The PDK used here is IHP SG13G2 with a modified .lib file: the timing, capacitance and power values were changed, while the .lef, .gds and wire RC files are unchanged. All results below are for the modified .lib, and differ from what the original PDK gives.

`src/rtl/pipe_pkg.sv`:
```
// Shared definitions for the pipeline control blocks: the hazard FSM state
// encoding, the register-index width, the default memory watchdog limit and
// the bundle of pipeline control strobes.
package pipe_pkg;

    localparam int unsigned REG_W       = 5;
    localparam int unsigned TIMEOUT_DEF = 64;

    typedef enum logic {
        ST_RUN      = 1'b0,
        ST_MEM_WAIT = 1'b1
    } hz_state_e;

    // Control strobes driven into the PC, IF/ID and ID/EX registers.
    typedef struct packed {
        logic pc_write;
        logic ifid_write;
        logic no_op;
        logic flush;
        logic freeze;
    } hz_ctrl_t;

endpackage

```
`src/rtl/sat_counter.sv`:
```
// Saturating up-counter used for pipeline performance statistics.
// Ports:
//   clk_i  clock, rising edge
//   rst_i  synchronous active-high reset, clears the count
//   inc_i  count this cycle
//   cnt_o  current count, holds at all-ones
module sat_counter #(
    parameter int unsigned W = 32
) (
    input  logic         clk_i,
    input  logic         rst_i,
    input  logic         inc_i,
    output logic [W-1:0] cnt_o
);

    // Count up, stopping at all-ones.
    always_ff @(posedge clk_i) begin
        if (rst_i) begin
            cnt_o <= '0;
        end else if (inc_i && (cnt_o != {W{1'b1}})) begin
            cnt_o <= cnt_o + W'(1);
        end
    end

endmodule

```
`src/rtl/hazard_ctrl.sv`:
```
// Pipeline hazard and stall controller for the 5-stage core.
// Detects load-use hazards between ID and ID/EX, flushes IF/ID on taken
// branches, freezes the pipeline while a data memory access is outstanding
// and raises a sticky error if that access is never acknowledged.
// Optional build macro: HAZARD_PERF_EN adds stall/flush cycle counters.
// Ports:
//   clk_i, rst_i          clock, synchronous active-high reset
//   ID_Rs1_i, ID_Rs2_i    source registers of the ID instruction
//   ID_UseRs2_i           ID instruction reads rs2
//   EX_Rd_i, EX_MemRead_i destination and load flag of the ID/EX instruction
//   Branch_i              branch resolved taken in ID
//   DMemReq_i, DMemAck_i  data memory request in flight / completes
//   PCWrite_o, IFIDWrite_o, NoOp_o, Flush_o, Freeze_o  pipeline controls
//   Err_o                 sticky memory-timeout error
//   StallCnt_o, FlushCnt_o  perf counters (HAZARD_PERF_EN only)
module hazard_ctrl
    import pipe_pkg::*;
#(
    parameter int unsigned TIMEOUT = TIMEOUT_DEF,
    parameter int unsigned CNT_W   = 32
) (
    input  logic             clk_i,
    input  logic             rst_i,
    input  logic [REG_W-1:0] ID_Rs1_i,
    input  logic [REG_W-1:0] ID_Rs2_i,
    input  logic             ID_UseRs2_i,
    input  logic [REG_W-1:0] EX_Rd_i,
    input  logic             EX_MemRead_i,
    input  logic             Branch_i,
    input  logic             DMemReq_i,
    input  logic             DMemAck_i,
    output logic             PCWrite_o,
    output logic             IFIDWrite_o,
    output logic             NoOp_o,
    output logic             Flush_o,
    output logic             Freeze_o,
    output logic             Err_o
`ifdef HAZARD_PERF_EN
    ,
    output logic [CNT_W-1:0] StallCnt_o,
    output logic [CNT_W-1:0] FlushCnt_o
`endif
);

    localparam int unsigned      WAIT_W   = $clog2(TIMEOUT + 1);
    localparam logic [WAIT_W-1:0] WAIT_MAX = WAIT_W'(TIMEOUT);

    hz_state_e         state_q;
    hz_state_e         state_d;
    logic [WAIT_W-1:0] wait_q;
    logic              err_q;
    logic              load_use;
    logic              mem_busy;
    hz_ctrl_t          ctrl;

    // x0 is never a real destination, so it cannot create a hazard.
    assign load_use = EX_MemRead_i && (EX_Rd_i != '0) &&
                      ((EX_Rd_i == ID_Rs1_i) || (ID_UseRs2_i && (EX_Rd_i == ID_Rs2_i)));
    assign mem_busy = DMemReq_i && !DMemAck_i;

    // State register.
    always_ff @(posedge clk_i) begin
        if (rst_i) begin
            state_q <= ST_RUN;
        end else begin
            state_q <= state_d;
        end
    end

    // Next state and Mealy control outputs, in priority order.
    always_comb begin
        state_d         = state_q;
        ctrl            = '0;
        ctrl.pc_write   = 1'b1;
        ctrl.ifid_write = 1'b1;

        unique case (state_q)
            ST_RUN:      if (mem_busy)  state_d = ST_MEM_WAIT;
            ST_MEM_WAIT: if (DMemAck_i) state_d = ST_RUN;
            default:     state_d = ST_RUN;
        endcase

        if (rst_i) begin
            ctrl       = '0;
            ctrl.no_op = 1'b1;
        end else if ((state_q == ST_MEM_WAIT) ? !DMemAck_i : mem_busy) begin
            // Ack cycle falls through to the normal rows: no dead cycle.
            ctrl        = '0;
            ctrl.freeze = 1'b1;
        end else if (load_use) begin
            // Branch waits: its operands may come from the load.
            ctrl       = '0;
            ctrl.no_op = 1'b1;
        end else if (Branch_i) begin
            ctrl.flush = 1'b1;
        end
    end

    // Watchdog: counts unacknowledged MEM_WAIT cycles; error is sticky until reset.
    always_ff @(posedge clk_i) begin
        if (rst_i) begin
            wait_q <= '0;
            err_q  <= 1'b0;
        end else if (state_q == ST_RUN) begin
            wait_q <= '0;
        end else if (!DMemAck_i && (wait_q != WAIT_MAX)) begin
            wait_q <= wait_q + WAIT_W'(1);
            if (wait_q == WAIT_MAX - WAIT_W'(1)) begin
                err_q <= 1'b1;
            end
        end
    end

    assign PCWrite_o   = ctrl.pc_write;
    assign IFIDWrite_o = ctrl.ifid_write;
    assign NoOp_o      = ctrl.no_op;
    assign Flush_o     = ctrl.flush;
    assign Freeze_o    = ctrl.freeze;
    assign Err_o       = err_q;

`ifdef HAZARD_PERF_EN
    sat_counter #(.W(CNT_W)) u_stall_cnt (
        .clk_i (clk_i),
        .rst_i (rst_i),
        .inc_i (ctrl.freeze || ctrl.no_op),
        .cnt_o (StallCnt_o)
    );

    sat_counter #(.W(CNT_W)) u_flush_cnt (
        .clk_i (clk_i),
        .rst_i (rst_i),
        .inc_i (ctrl.flush),
        .cnt_o (FlushCnt_o)
    );
`else
    // Counter width only matters when the counters are built.
    logic unused_cnt_w;
    assign unused_cnt_w = ^32'(CNT_W);
`endif

endmodule

```
`config.mk`:
```
export PLATFORM = ihp-sg13g2
export DESIGN_NAME = hazard_ctrl
export DESIGN_NICKNAME = d
export VERILOG_FILES = /design/src/rtl/pipe_pkg.sv /design/src/rtl/sat_counter.sv /design/src/rtl/hazard_ctrl.sv
export SDC_FILE = /design/constraint.sdc
export NUM_CORES = 1
export LEC_CHECK = 0
export BUFFER_PORTS_ARGS = -buffer_cell sg13g2_buf_4
export CORE_AREA = 20 20 83 86
export CTS_CLUSTER_SIZE = 7
export DETAILED_ROUTE_END_ITERATION = 10
export DIE_AREA = 0 0 103 106
export HOLD_SLACK_MARGIN = 0.05
export LIB_FILES = /design/modified/sg13g2_stdcell_typ_1p20V_25C.lib
export MAX_ROUTING_LAYER = Metal4
export PLACE_DENSITY = 0.56
export SLEW_MARGIN = 20
export SYNTH_ARGS = -nofsm -noshare
export SYNTH_HDL_FRONTEND = slang
export SYNTH_HIERARCHICAL = 1
export SYNTH_SLANG_ARGS = --single-unit
```
`constraint.sdc`:
```
create_clock -name clk_i -period 5.34 [get_ports clk_i]
set_input_delay 1.602 -clock clk_i [delete_from_list [all_inputs] [get_ports clk_i]]
set_output_delay 1.602 -clock clk_i [all_outputs]
set_load 0.02 [all_outputs]
```
`ihp-sg13g2_excerpts/config.mk`:
```
# From ihp-sg13g2/config.mk (excerpt)
# The design's config.mk overrides what is set with ?=.
export DONT_USE_CELLS += \
sg13g2_lgcp_1 \
sg13g2_sighold \
sg13g2_slgcp_1 \
sg13g2_dfrbp_2
export IO_PLACER_V ?= Metal2
export IO_PLACER_H ?= Metal3
export CORE_MARGIN ?= 17.5
export PLACE_DENSITY ?= 0.65
export MIN_ROUTING_LAYER    ?= Metal2
export MAX_ROUTING_LAYER    ?= Metal5
```
`ihp-sg13g2_excerpts/tech.lef`:
```
# From ihp-sg13g2/lef/sg13g2_tech.lef (excerpt)
LAYER Metal1
  TYPE ROUTING ;
  DIRECTION HORIZONTAL ;
  PITCH 0.42 ;
  WIDTH 0.16 ;
END Metal1
LAYER Metal2
  TYPE ROUTING ;
  DIRECTION VERTICAL ;
  PITCH 0.48 ;
  WIDTH 0.20 ;
END Metal2
LAYER Metal3
  TYPE ROUTING ;
  DIRECTION HORIZONTAL ;
  PITCH 0.42 ;
  WIDTH 0.20 ;
END Metal3
LAYER Metal4
  TYPE ROUTING ;
  DIRECTION VERTICAL ;
  PITCH 0.48 ;
  WIDTH 0.20 ;
END Metal4
LAYER Metal5
  TYPE ROUTING ;
  DIRECTION HORIZONTAL ;
  PITCH 0.42 ;
  WIDTH 0.20 ;
END Metal5
# From ihp-sg13g2/lef/sg13g2_stdcell.lef (excerpt)
SITE CoreSite
  CLASS CORE ;
  SIZE 0.48 BY 3.78 ;
END CoreSite
```
`ihp-sg13g2_excerpts/setRC.tcl`:
```
# From ihp-sg13g2/setRC.tcl (excerpt)
# Resistance in kohm and capacitance in pF, per um of wire. Final timing uses extracted values instead.
set_layer_rc -layer Metal2 -resistance 2.53519E-03 -capacitance 1.69121E-04
set_layer_rc -layer Metal3 -resistance 1.54329E-03 -capacitance 1.82832E-04
set_layer_rc -layer Metal4 -resistance 6.31424E-04 -capacitance 1.66454E-04
set_layer_rc -layer Metal5 -resistance 6.84051E-04 -capacitance 8.57431E-05
set_wire_rc -signal -resistance 2.07259E-03 -capacitance 1.73072E-04
set_wire_rc -clock -resistance 2.48603E-03 -capacitance 1.44812E-04
```
`ihp-sg13g2_excerpts/modified/cells.lib`:
```
/* Modified .lib (not the original IHP SG13G2 values) */
/* Excerpt of the modified library that the flow read. Cells: for some kinds of gate, the type with
   the most instances after synthesis of run 1. Some cells of the worst setup path after synthesis
   of run 1 are included. Some of that path's arcs have their delay table, with only the index
   points near the path's slews and loads. Of an arc's conditions, only those that set its delay on
   the path are kept. Further tables are examples, with their first few index points only.
   Everything else is left out. */
/* /design/modified/sg13g2_stdcell_typ_1p20V_25C.lib (modified) */
library (sg13g2_stdcell_typ_1p20V_25C) {
  delay_model : table_lookup;
  capacitive_load_unit (1,pf);
  leakage_power_unit : "1pW";
  time_unit : "1ns";
  voltage_unit : "1V";
  nom_voltage : 1.2;
  power_lut_template (POWER_7x7ds1) {
    variable_1 : input_transition_time;
    variable_2 : total_output_net_capacitance;
  }
  lu_table_template (TIMING_DELAY_7x7ds1) {
    variable_1 : input_net_transition;
    variable_2 : total_output_net_capacitance;
  }
  power_lut_template (passive_POWER_7x1ds1) {
    variable_1 : input_transition_time;
  }
  cell (sg13g2_a21oi_1) {
    area : 9.072;
    cell_leakage_power : 121.346;
    pin (Y) {
      direction : "output";
      function : "!((A1*A2)+B1)";
      max_capacitance : 0.3;
      timing () {
        related_pin : "B1";
        timing_sense : negative_unate;
        timing_type : combinational;
        when : "(A1 * !A2)";
        cell_fall (TIMING_DELAY_7x7ds1) {
          index_1 ("0.0186, 0.0966, 0.174");
          index_2 ("0.001, 0.0234, 0.039");
          values ( \
            "0.0249324, 0.0832755, 0.12217", \
            "0.0493343, 0.134986, 0.177276", \
            "0.0623195, 0.173621, 0.223201" \
          );
        }
      }
    }
    pin (A1) {
      direction : "input";
      capacitance : 0.0036167;
    }
    pin (A2) {
      direction : "input";
      capacitance : 0.00365939;
    }
    pin (B1) {
      direction : "input";
      capacitance : 0.00345395;
    }
  }
  cell (sg13g2_and3_2) {
    area : 12.7008;
    cell_leakage_power : 163.684;
    pin (X) {
      direction : "output";
      function : "(A*B*C)";
      max_capacitance : 0.6;
      timing () {
        related_pin : "A";
        timing_sense : positive_unate;
        timing_type : combinational;
        cell_rise (TIMING_DELAY_7x7ds1) {
          index_1 ("0.0186, 0.0966");
          index_2 ("0.001, 0.0468, 0.078");
          values ( \
            "0.0941296, 0.168537, 0.206986", \
            "0.123216, 0.198184, 0.236354" \
          );
        }
      }
    }
    pin (A) {
      direction : "input";
      capacitance : 0.00280991;
    }
    pin (B) {
      direction : "input";
      capacitance : 0.00277636;
    }
    pin (C) {
      direction : "input";
      capacitance : 0.00278062;
    }
  }
  cell (sg13g2_buf_1) {
    area : 7.2576;
    cell_leakage_power : 129.071;
    pin (X) {
      direction : "output";
      function : "A";
      max_capacitance : 0.3;
      timing () {
        related_pin : "A";
        timing_sense : positive_unate;
        timing_type : combinational;
        cell_rise (TIMING_DELAY_7x7ds1) {
          index_1 ("0.3294, 0.6408, 1.263");
          index_2 ("0.001, 0.0234, 0.039");
          values ( \
            "0.199362, 0.304056, 0.369279", \
            "0.258084, 0.373512, 0.438176", \
            "0.337141, 0.472758, 0.537304" \
          );
        }
      }
    }
    pin (A) {
      direction : "input";
      capacitance : 0.00228602;
    }
  }
  cell (sg13g2_dfrbpq_1) {
    area : 48.9888;
    cell_leakage_power : 444.149;
    pin (Q) {
      direction : "output";
      function : "IQ";
      max_capacitance : 0.3;
      timing () {
        related_pin : "CLK";
        timing_sense : non_unate;
        timing_type : rising_edge;
        cell_rise (TIMING_DELAY_7x7ds1) {
          index_1 ("0.0186, 0.0966");
          index_2 ("0.001, 0.0234");
          values ( \
            "0.217274, 0.307963", \
            "0.269497, 0.360986" \
          );
        }
      }
    }
    pin (CLK) {
      direction : "input";
      capacitance : 0.0026312;
      internal_power () {
        rise_power (passive_POWER_7x1ds1) {
          index_1 ("0.0186, 0.0966, 0.174");
          values ( \
            "0.010384, 0.0100209, 0.0100457" \
          );
        }
      }
    }
    pin (D) {
      direction : "input";
      capacitance : 0.00134864;
    }
    pin (RESET_B) {
      direction : "input";
      capacitance : 0.00483233;
    }
    ff (IQ,IQN) {
      clear : "RESET_B'";
      clocked_on : "CLK";
      next_state : "D";
    }
  }
  cell (sg13g2_inv_1) {
    area : 5.4432;
    cell_leakage_power : 76.2339;
    pin (Y) {
      direction : "output";
      function : "!(A)";
      max_capacitance : 0.3;
      timing () {
        related_pin : "A";
        timing_sense : negative_unate;
        timing_type : combinational;
        cell_rise (TIMING_DELAY_7x7ds1) {
          index_1 ("0.0186, 0.0966");
          index_2 ("0.001, 0.0234");
          values ( \
            "0.0242663, 0.100178", \
            "0.0470034, 0.150307" \
          );
        }
      }
    }
    pin (A) {
      direction : "input";
      capacitance : 0.00321154;
    }
  }
  cell (sg13g2_nand2b_1) {
    area : 9.072;
    cell_leakage_power : 146.625;
    pin (Y) {
      direction : "output";
      function : "!(!A_N*B)";
      max_capacitance : 0.3;
      timing () {
        related_pin : "A_N";
        timing_sense : positive_unate;
        timing_type : combinational;
        cell_rise (TIMING_DELAY_7x7ds1) {
          index_1 ("0.0186, 0.0966, 0.174");
          index_2 ("0.001, 0.0234, 0.039");
          values ( \
            "0.0630288, 0.142251, 0.194912", \
            "0.103384, 0.183297, 0.236184", \
            "0.128835, 0.209479, 0.262282" \
          );
        }
      }
    }
    pin (A_N) {
      direction : "input";
      capacitance : 0.00217491;
    }
    pin (B) {
      direction : "input";
      capacitance : 0.00293461;
    }
  }
  cell (sg13g2_nor2_1) {
    area : 7.2576;
    cell_leakage_power : 65.5096;
    pin (Y) {
      direction : "output";
      function : "!(A+B)";
      max_capacitance : 0.3;
      internal_power () {
        related_pin : "B";
        rise_power (POWER_7x7ds1) {
          index_1 ("0.0186, 0.0966");
          index_2 ("0.001, 0.0234");
          values ( \
            "0.0031776, 0.00377194", \
            "0.00305894, 0.00341162" \
          );
        }
      }
    }
    pin (A) {
      direction : "input";
      capacitance : 0.00252376;
    }
    pin (B) {
      direction : "input";
      capacitance : 0.00242282;
    }
  }
  cell (sg13g2_nor3_1) {
    area : 9.072;
    pin (Y) {
      direction : "output";
      function : "!(A+B+C)";
      max_capacitance : 0.3;
      timing () {
        related_pin : "C";
        timing_sense : negative_unate;
        timing_type : combinational;
        cell_rise (TIMING_DELAY_7x7ds1) {
          index_1 ("0.0186, 0.0966");
          index_2 ("0.001, 0.0234");
          values ( \
            "0.0709113, 0.330115", \
            "0.103107, 0.368063" \
          );
        }
      }
    }
    pin (A) {
      direction : "input";
      capacitance : 0.00249911;
    }
    pin (B) {
      direction : "input";
      capacitance : 0.00250848;
    }
    pin (C) {
      direction : "input";
      capacitance : 0.00240597;
    }
  }
  cell (sg13g2_o21ai_1) {
    area : 9.072;
    cell_leakage_power : 108.91;
    pin (Y) {
      direction : "output";
      function : "!((A1+A2)*B1)";
      max_capacitance : 0.3;
      timing () {
        related_pin : "A2";
        timing_sense : negative_unate;
        timing_type : combinational;
        cell_rise (TIMING_DELAY_7x7ds1) {
          index_1 ("0.0186, 0.0966");
          index_2 ("0.001, 0.0234, 0.039");
          values ( \
            "0.0760289, 0.281273, 0.420857", \
            "0.114267, 0.32759, 0.467631" \
          );
        }
      }
    }
    pin (A1) {
      direction : "input";
      capacitance : 0.00357384;
    }
    pin (A2) {
      direction : "input";
      capacitance : 0.00354104;
    }
    pin (B1) {
      direction : "input";
      capacitance : 0.00340221;
    }
  }
  cell (sg13g2_or2_1) {
    area : 9.072;
    cell_leakage_power : 155.108;
    pin (X) {
      direction : "output";
      function : "(A+B)";
      max_capacitance : 0.3;
    }
    pin (A) {
      direction : "input";
      capacitance : 0.00306125;
    }
    pin (B) {
      direction : "input";
      capacitance : 0.00284843;
    }
  }
  cell (sg13g2_or4_1) {
    area : 14.5152;
    pin (X) {
      direction : "output";
      function : "(A+B+C+D)";
      max_capacitance : 0.3;
      timing () {
        related_pin : "A";
        timing_sense : positive_unate;
        timing_type : combinational;
        cell_fall (TIMING_DELAY_7x7ds1) {
          index_1 ("0.0186, 0.0966, 0.174");
          index_2 ("0.001, 0.0234, 0.039");
          values ( \
            "0.216137, 0.317019, 0.364652", \
            "0.246512, 0.347369, 0.395836", \
            "0.268423, 0.370006, 0.418065" \
          );
        }
      }
    }
    pin (A) {
      direction : "input";
      capacitance : 0.00320893;
    }
    pin (B) {
      direction : "input";
      capacitance : 0.00309647;
    }
    pin (C) {
      direction : "input";
      capacitance : 0.00305584;
    }
    pin (D) {
      direction : "input";
      capacitance : 0.00295404;
    }
  }
  cell (sg13g2_tiehi) {
    area : 7.2576;
    cell_leakage_power : 70.8406;
    pin (L_HI) {
      direction : "output";
      function : "1";
    }
  }
  cell (sg13g2_xor2_1) {
    area : 14.5152;
    cell_leakage_power : 177.424;
    pin (X) {
      direction : "output";
      function : "(A^B)";
      max_capacitance : 0.3;
      timing () {
        related_pin : "A";
        timing_sense : non_unate;
        timing_type : combinational;
        cell_rise (TIMING_DELAY_7x7ds1) {
          index_1 ("0.0186, 0.0966");
          index_2 ("0.001, 0.0234");
          values ( \
            "0.0669479, 0.21736", \
            "0.0995671, 0.255094" \
          );
        }
      }
      internal_power () {
        related_pin : "B";
        rise_power (POWER_7x7ds1) {
          index_1 ("0.0186, 0.0966, 0.174");
          index_2 ("0.001, 0.0234");
          values ( \
            "0.008609, 0.00810173", \
            "0.00776473, 0.00769747", \
            "0.00757616, 0.00760182" \
          );
        }
      }
    }
    pin (A) {
      direction : "input";
      capacitance : 0.00499838;
    }
    pin (B) {
      direction : "input";
      capacitance : 0.00446798;
    }
  }
}
```
# results with the modified .lib
; ---- Use of the excerpt's cells after synthesis of run 1
[synth_cell_usage]
columns = cell_type, n, area_um2
row1 = xor2_1, 11, 159.7
row2 = nor2_1, 10, 72.6
row3 = dfrbpq_1, 9, 440.9
row4 = nand2b_1, 3, 27.2
row5 = nor3_1, 3, 27.2
row6 = or2_1, 3, 27.2
row7 = a21oi_1, 2, 18.1
row8 = o21ai_1, 2, 18.1
row9 = or4_1, 1, 14.5
row10 = and3_2, 1, 12.7
row11 = buf_1, 1, 7.3
row12 = tiehi, 1, 7.3
row13 = inv_1, 1, 5.4
row14 = types not in the excerpt (9), 17, 205.0
row15 = all cells, 65, 1043.3

; ---- Worst setup path after synthesis of run 1, arc by arc
; No wires, ideal clock.
[synth_launch]
kind = in2out
port_arrival_ns = 1.6020
[synth_path_arcs]
columns = cell_type, arc, edges, in_slew_ns, fanout, load_cap_pF, cell_delay_ns, out_arrival_ns
row1 = or4_1, A->X, fall->fall, 0.0000, 1, 0.0033, 0.2194, 1.8214
row2 = o21ai_1, A2->Y, fall->rise, 0.0501, 1, 0.0035, 0.1151, 1.9365
row3 = a21oi_1, B1->Y, rise->fall, 0.0987, 3, 0.0079, 0.0764, 2.0130
row4 = nor3_1, C->Y, fall->rise, 0.0779, 2, 0.0223, 0.3462, 2.3592
row5 = buf_1, A->X, rise->rise, 0.4014, 1, 0.0200, 0.3038, 2.6630
[synth_path_end]
arrival_ns = 2.6630
required_ns = 3.7380
path_slack_ns = 1.0750

# results with the modified .lib
==> flow_summary_export.csv, run 1 <==
group,metric,value,unit
status,status,"complete, no violations",
worst_setup_path,cp_common_cell,"buf_4",
floorplan,rows,16,
detailed_routing,postRouteAntennaNets,0,
clock_network,root_buffer,"buf_2",
sta,drv_fanout,0,
pwr,swShare,16.0,%
place,place_hpwl,1980,um
layout,fin_nets,126,
floorplan,tap-cell-count,0,
worst_setup_path,end_kind,"output pin",
floorplan,chipWidth,103,um
sta,period_share,80.5,%
layout,multiInputGateArea,582,um^2
sta,clock_skew,0.559,ps
worst_setup_path,r2r_slack,4070,ps
floorplan,io_pins,28,
detailed_routing,post_drt_via_cell_ratio,4.77,
global_route,use_metal2,6.90,%
yosys,synth.ff_latch_count,9,
hold_path,min_from,"Err_o",
clock_network,cts_setup_buffers,0,
place,place.gp.congestion,0.704,
worst_setup_path,worstPathMaxFanout,3,
global_route,busiest_layer,"Metal2",
sta,timing.fmax,233,MHz
worst_setup_path,cp_num_buf_inv,2,
pwr,p_int,119,uW
worst_setup_path,cp.arrival,2700,ps
floorplan,initial_core_util,27.6,%
place,portBuffers,27,
yosys,syn_area,0.00104,mm^2
sta,max_slew_margin,89.5,%
sta,rsz0062_at_grt,"no",
sta,finalSetupViolations,0,
job,maxCapViolations,0,
clock_network,clock_path_buffers,2,
clock_network,cts.repair.resized,0,
worst_setup_path,slowest_delay,280,ps
clock_network,cts_tree,"built",
sta,setup_tns,0,ps
pwr,p_per_area,93.0,mW/mm^2
worst_setup_path,path_cells,"buf_4 -> or4_1 -> o21ai_1 -> a21oi_1 -> nor3_1 -> buf_4",
global_route,grt_antenna_before_repair,0,
sta,worst_slew_pin_slew,263,ps
hold_path,holdPathStages,2,
worst_setup_path,reg2reg_to,"wait_q[6]",
layout,syn2layout_area_growth,45.9,%
worst_setup_path,cp_slowest_cell,"buf_4",
floorplan,die_area,0.0109,mm^2
clock_network,cts_buffers,3,
clock_network,clk_pin_slew,80,ps
layout,fin_util,40.3,%
layout,layout_commonest_cell,"buf_4",
worst_setup_path,start_kind,"input pin",
pwr,combPwrFrac,17.7,%
layout,antenna_cells,0,
hold_path,hold_path.class,"reg2reg",
global_route,grt_max_degree,9,
detailed_routing,drt-initial-drc-count,7,
pwr,power_frac_clock,22.1,%
sta,slew_viol_final,0,
detailed_routing,drt_wl_total,2240,um
worst_setup_path,r2r_cells,5,
clock_network,htreeDepth,1,
detailed_routing,vias,491,
worst_setup_path,worstSetupPathType,"in2out",
clock_network,postCtsHoldBufs,0,
global_route,gr-usage-metal3,5.27,%
pwr,p_leak,0.176,uW
clock_network,insertion_delay,240,ps
worst_setup_path,r2r_start,"wait_q[0]",
hold_path,min_to,"Err_o",
clock_network,cts_sinks,9,
layout,drive_gt1_share,34.0,%
yosys,yosysUniqueCellTypes,22,
floorplan,core,0.00377,mm^2
sta,min_period,4300,ps
pwr,p_seq_share,60.2,%
detailed_routing,wl_per_cell,21.7,um
detailed_routing,dr.pass1.iters,3,
global_route,overflow,0,
yosys,synth_area_per_cell,16.1,um^2
worst_setup_path,critical_path_required,3740,ps
yosys,syn_inst,65,
sta,hold_viol,0,
global_route,gr-usage-all-layers,4.20,%
yosys,seq_area_frac_synth,42.3,%
global_route,grt_pass1_vias,522,
layout,fillers,246,
global_route,grt_pass1_wl,3370,um
floorplan,fp.dieH,106,um
detailed_routing,remaining_drc_errors,0,
yosys,synth_warnings,3,
pwr,worst_ir_drop_vdd,0.000984,V
layout,final_cell_mix,"27 x buf_4, 11 x xor2_1, 10 x nor2_1",
global_route,grt_use_metal4,0,%
layout,final-seq-area,441,um^2
pwr,p_switching,22.6,uW
worst_setup_path,critPathTopFamily,"simple AND/OR/NAND/NOR gates",
power groups by stage:
stage	logic, uW	registers (uW)	clock network (uW)
final	25.1	85.2	31.3
after detailed placement	25.2	87.3	0
after CTS	25.3	85.1	32.3
after global placement	25.3	87.2	0
after floorplan	9.95	87.2	0
after global routing	27.0	84.8	35.7
Yosys cell counts, drive strengths merged:
| cell type | count | share of area, % |
|---|---|---|
| inv | 1 | 0.52 |
| tiehi | 1 | 0.70 |
| nor2b | 1 | 1.2 |
| nand2b | 3 | 2.6 |
| or2 | 3 | 2.6 |
| nand4 | 1 | 1.0 |
| nand3 | 3 | 2.6 |
| a21o | 1 | 1.2 |
| nor3 | 3 | 2.6 |
| nor2 | 11 | 8.0 |
| a21oi | 2 | 1.7 |
| nor4 | 3 | 4.2 |
| and3 | 1 | 1.2 |
| nand2 | 2 | 1.4 |
| or4 | 1 | 1.4 |
| xnor2 | 5 | 7.0 |
| dfrbpq | 9 | 42 |
| xor2 | 11 | 15 |
| o21ai | 2 | 1.7 |
| buf | 1 | 0.70 |
metrics by stage:
step	power, uW	worst slack, ps	hold slack (ps)	instances	cell area [um^2]
2_1_floorplan	97.2	1070	390	73	1100
3_3_place_gp	113	1040	394	99	1490
3_5_place_dp	112	1060	405	99	1490
4_1_cts	143	1050	440	103	1520
5_1_grt	147	933	471	103	1520
6_report	142	1040	428	103	1520
worst max path at each step:
stage,startpoint,endpoint,cells after the start
floorplan,EX_Rd_i[3],PCWrite_o,5
global placement,EX_Rd_i[3],IFIDWrite_o,6
detailed placement,EX_Rd_i[3],PCWrite_o,6
CTS,EX_Rd_i[3],PCWrite_o,6
global route,EX_Rd_i[3],IFIDWrite_o,6
finish,EX_Rd_i[3],IFIDWrite_o,6
routing by layer:
| metal | routed length (um) | part of all wire [%] |
|---|---|---|
| Metal2 | 1070 | 48 |
| Metal3 | 1170 | 52 |
| Metal4 | 0 | 0 |
| Metal5 | 0 | 0 |
worst reg2reg max path, stage by stage (launching register included):
cell and delay, ps:
dfrbpq_1 300, nor2b_2 190, and3_2 160, nand4_1 210, xor2_1 170, nor2_2 70
flip-flops by register name, summed over array words and instances (netlist names):
name / flops
wait_q: 7
Err_o: 1
state_q: 1
layout make-up:
cell class	instances	share of cell area, %
clock buffers	4	2.38
tie cells	9	4.29
flip-flops and latches	9	29.0
multi-input cells	53	38.3
repair buffers	27	25.7
inverters	1	0.358
cell families after synthesis:
group / Yosys count / share of synthesized area (%)
buffers and inverters: 2 / 1.22
other: 1 / 0.696
XOR/XNOR: 16 / 22.3
AO/OA/AOI/OAI: 5 / 4.70
flip-flops: 9 / 42.3
AND/OR/NAND/NOR: 32 / 28.9
Power figures use the tool's default switching activity.
==> run 2, diff against run 1 <==
PLACE_DENSITY = 0.58   (was 0.56)
clock period = 3.58 ns   (was 5.34 ns; I/O delays follow)
# results with the modified .lib
==> run 2 against run 1 <==
- clock skew hardly changed
- first-iteration DRC count is 140% higher
- flip-flop and latch count stayed put
- cell count stayed put
- clock power is 50% higher
- worst hold slack worse by 6.5 ps
- non-clock buffer count stayed put
- register-to-register slack worse by 1800 ps
- utilization stayed put
- combinational power is 49% higher
- wire length is 1.7% lower
- via count is 3.9% higher
==> flow_summary_export.csv, run 2 (synthesis gave the netlist of run 1 again) <==
group,metric,value,unit
status,status,"complete, no violations",
pwr,worst_ir_drop_vdd,0.000960,V
clock_network,cts.repair.resized,0,
sta,max_slew_margin,89.6,%
sta,hold_viol,0,
floorplan,chipWidth,103,um
worst_setup_path,slowest_delay,270,ps
detailed_routing,metal2_length,1040,um
global_route,overflow,0,
place,place.gp.congestion,0.728,
floorplan,rows,16,
global_route,grt_pass1_wl,3360,um
layout,drive_gt1_share,34.0,%
clock_network,root_buffer,"buf_2",
hold_path,hold_path.class,"reg2reg",
detailed_routing,post_drt_via_cell_ratio,4.95,
global_route,busiest_layer,"Metal2",
sta,period_share,89.4,%
detailed_routing,drt-initial-drc-count,17,
detailed_routing,wl_metal3,1150,um
worst_setup_path,cp.arrival,2130,ps
clock_network,htreeDepth,1,
layout,top_register,"wait_q",
sta,slew_viol_final,0,
clock_network,cts_sinks,9,
clock_network,clk_pin_slew,80,ps
worst_setup_path,cp_slowest_cell,"buf_4",
layout,layout_commonest_cell,"buf_4",
pwr,p_leak,0.176,uW
sta,drv_fanout,0,
place,place_hpwl,1910,um
layout,antenna_cells,0,
detailed_routing,wl_per_cell,21.4,um
layout,largest_reg_flops,7,
detailed_routing,drt_wl_total,2200,um
worst_setup_path,worstSetupPathType,"in2out",
floorplan,initial_core_util,27.6,%
worst_setup_path,start_kind,"input pin",
layout,final-seq-area,441,um^2
detailed_routing,remaining_drc_errors,0,
place,place_inst,99,
worst_setup_path,critical_path_required,2510,ps
worst_setup_path,critPathTopFamily,"simple AND/OR/NAND/NOR gates",
floorplan,die_area,0.0109,mm^2
detailed_routing,dr.pass1.iters,4,
worst_setup_path,cp_num_buf_inv,2,
worst_setup_path,path_cells,"buf_4 -> or4_1 -> o21ai_1 -> a21oi_1 -> nor3_1 -> buf_4",
layout,fin_nets,126,
detailed_routing,vias,510,
layout,fin_cells,103,
layout,final_cell_mix,"27 x buf_4, 11 x xor2_1, 10 x nor2_1",
place,portBuffers,27,
clock_network,cts_buffers,3,
clock_network,cts_tree,"built",
floorplan,io_pins,28,
sta,finalSetupViolations,0,
sta,worst_slew_pin_slew,260,ps
floorplan,tap-cell-count,0,
sta,rsz0062_at_grt,"no",
clock_network,insertion_delay,240,ps
global_route,grt_max_degree,9,
place,dp_slack,388,ps
layout,syn2layout_area_growth,45.9,%
clock_network,clock_path_buffers,2,
pwr,p_per_area,139,mW/mm^2
worst_setup_path,worstPathMaxFanout,3,
layout,fillers,248,
sta,timing.fmax,312,MHz
detailed_routing,route.metal4.wl,11,um
clock_network,postCtsHoldBufs,0,
detailed_routing,postRouteAntennaNets,0,
sta,clock_skew,0.998,ps
worst_setup_path,end_kind,"output pin",
global_route,grt_pass1_vias,518,
worst_setup_path,r2r_slack,2310,ps
worst_setup_path,cp_common_cell,"buf_4",
global_route,grt_use_metal4,0,%
global_route,gr-usage-metal3,5.27,%
global_route,gr-usage-all-layers,4.18,%
pwr,totalPowerFinal,211,uW
job,maxCapViolations,0,
sta,fin_ws,379,ps
global_route,use_metal2,6.85,%
floorplan,fp.dieH,106,um
clock_network,cts_setup_buffers,0,
floorplan,core,0.00377,mm^2
layout,multiInputGateArea,582,um^2
sta,min_period,3200,ps
global_route,grt_antenna_before_repair,0,
sta,setup_tns,0,ps
run 2: routing by layer:
layer / vias up / part of all wire, %
Metal4: 0 / 0.50
Metal1: 295 / -
Metal5: - / 0
Metal3: 4 / 52
Metal2: 211 / 47
run 2: stage by stage:
stage / hold WS, ps / cell area, um^2 / utilization (%)
3_5_place_dp: 395 / 1490 / 39.4
5_1_grt: 457 / 1520 / 40.3
6_report: 421 / 1520 / 40.3
4_1_cts: 432 / 1520 / 40.3
3_3_place_gp: 396 / 1490 / 39.4
2_1_floorplan: 390 / 1100 / -
run 2: worst paths after layout:
kind | from | end | cells after the start
max reg2reg | wait_q[0] | wait_q[6] | 5
max | EX_Rd_i[3] | IFIDWrite_o | 6
min reg2reg | Err_o | Err_o | 2
min | Err_o | Err_o | 2
run 2: layout make-up:
cell class | instances | share of cell area [%]
sequential | 9 | 29.0
multi-input combinational | 53 | 38.3
clock buffer | 4 | 2.38
inverter | 1 | 0.358
timing repair buffer | 27 | 25.7
tie | 9 | 4.29
run 2: power breakdown:
group / switching, uW / internal (uW)
clock: 20.9 / 25.9
combinational: 12.9 / 24.4
sequential: 0.234 / 127
total: 34.1 / 177
run 2: worst min-delay path, cell delays in order (launching register included):
cell	delay [ps]
dfrbpq_1	280
nand2b_1	60
o21ai_1	50
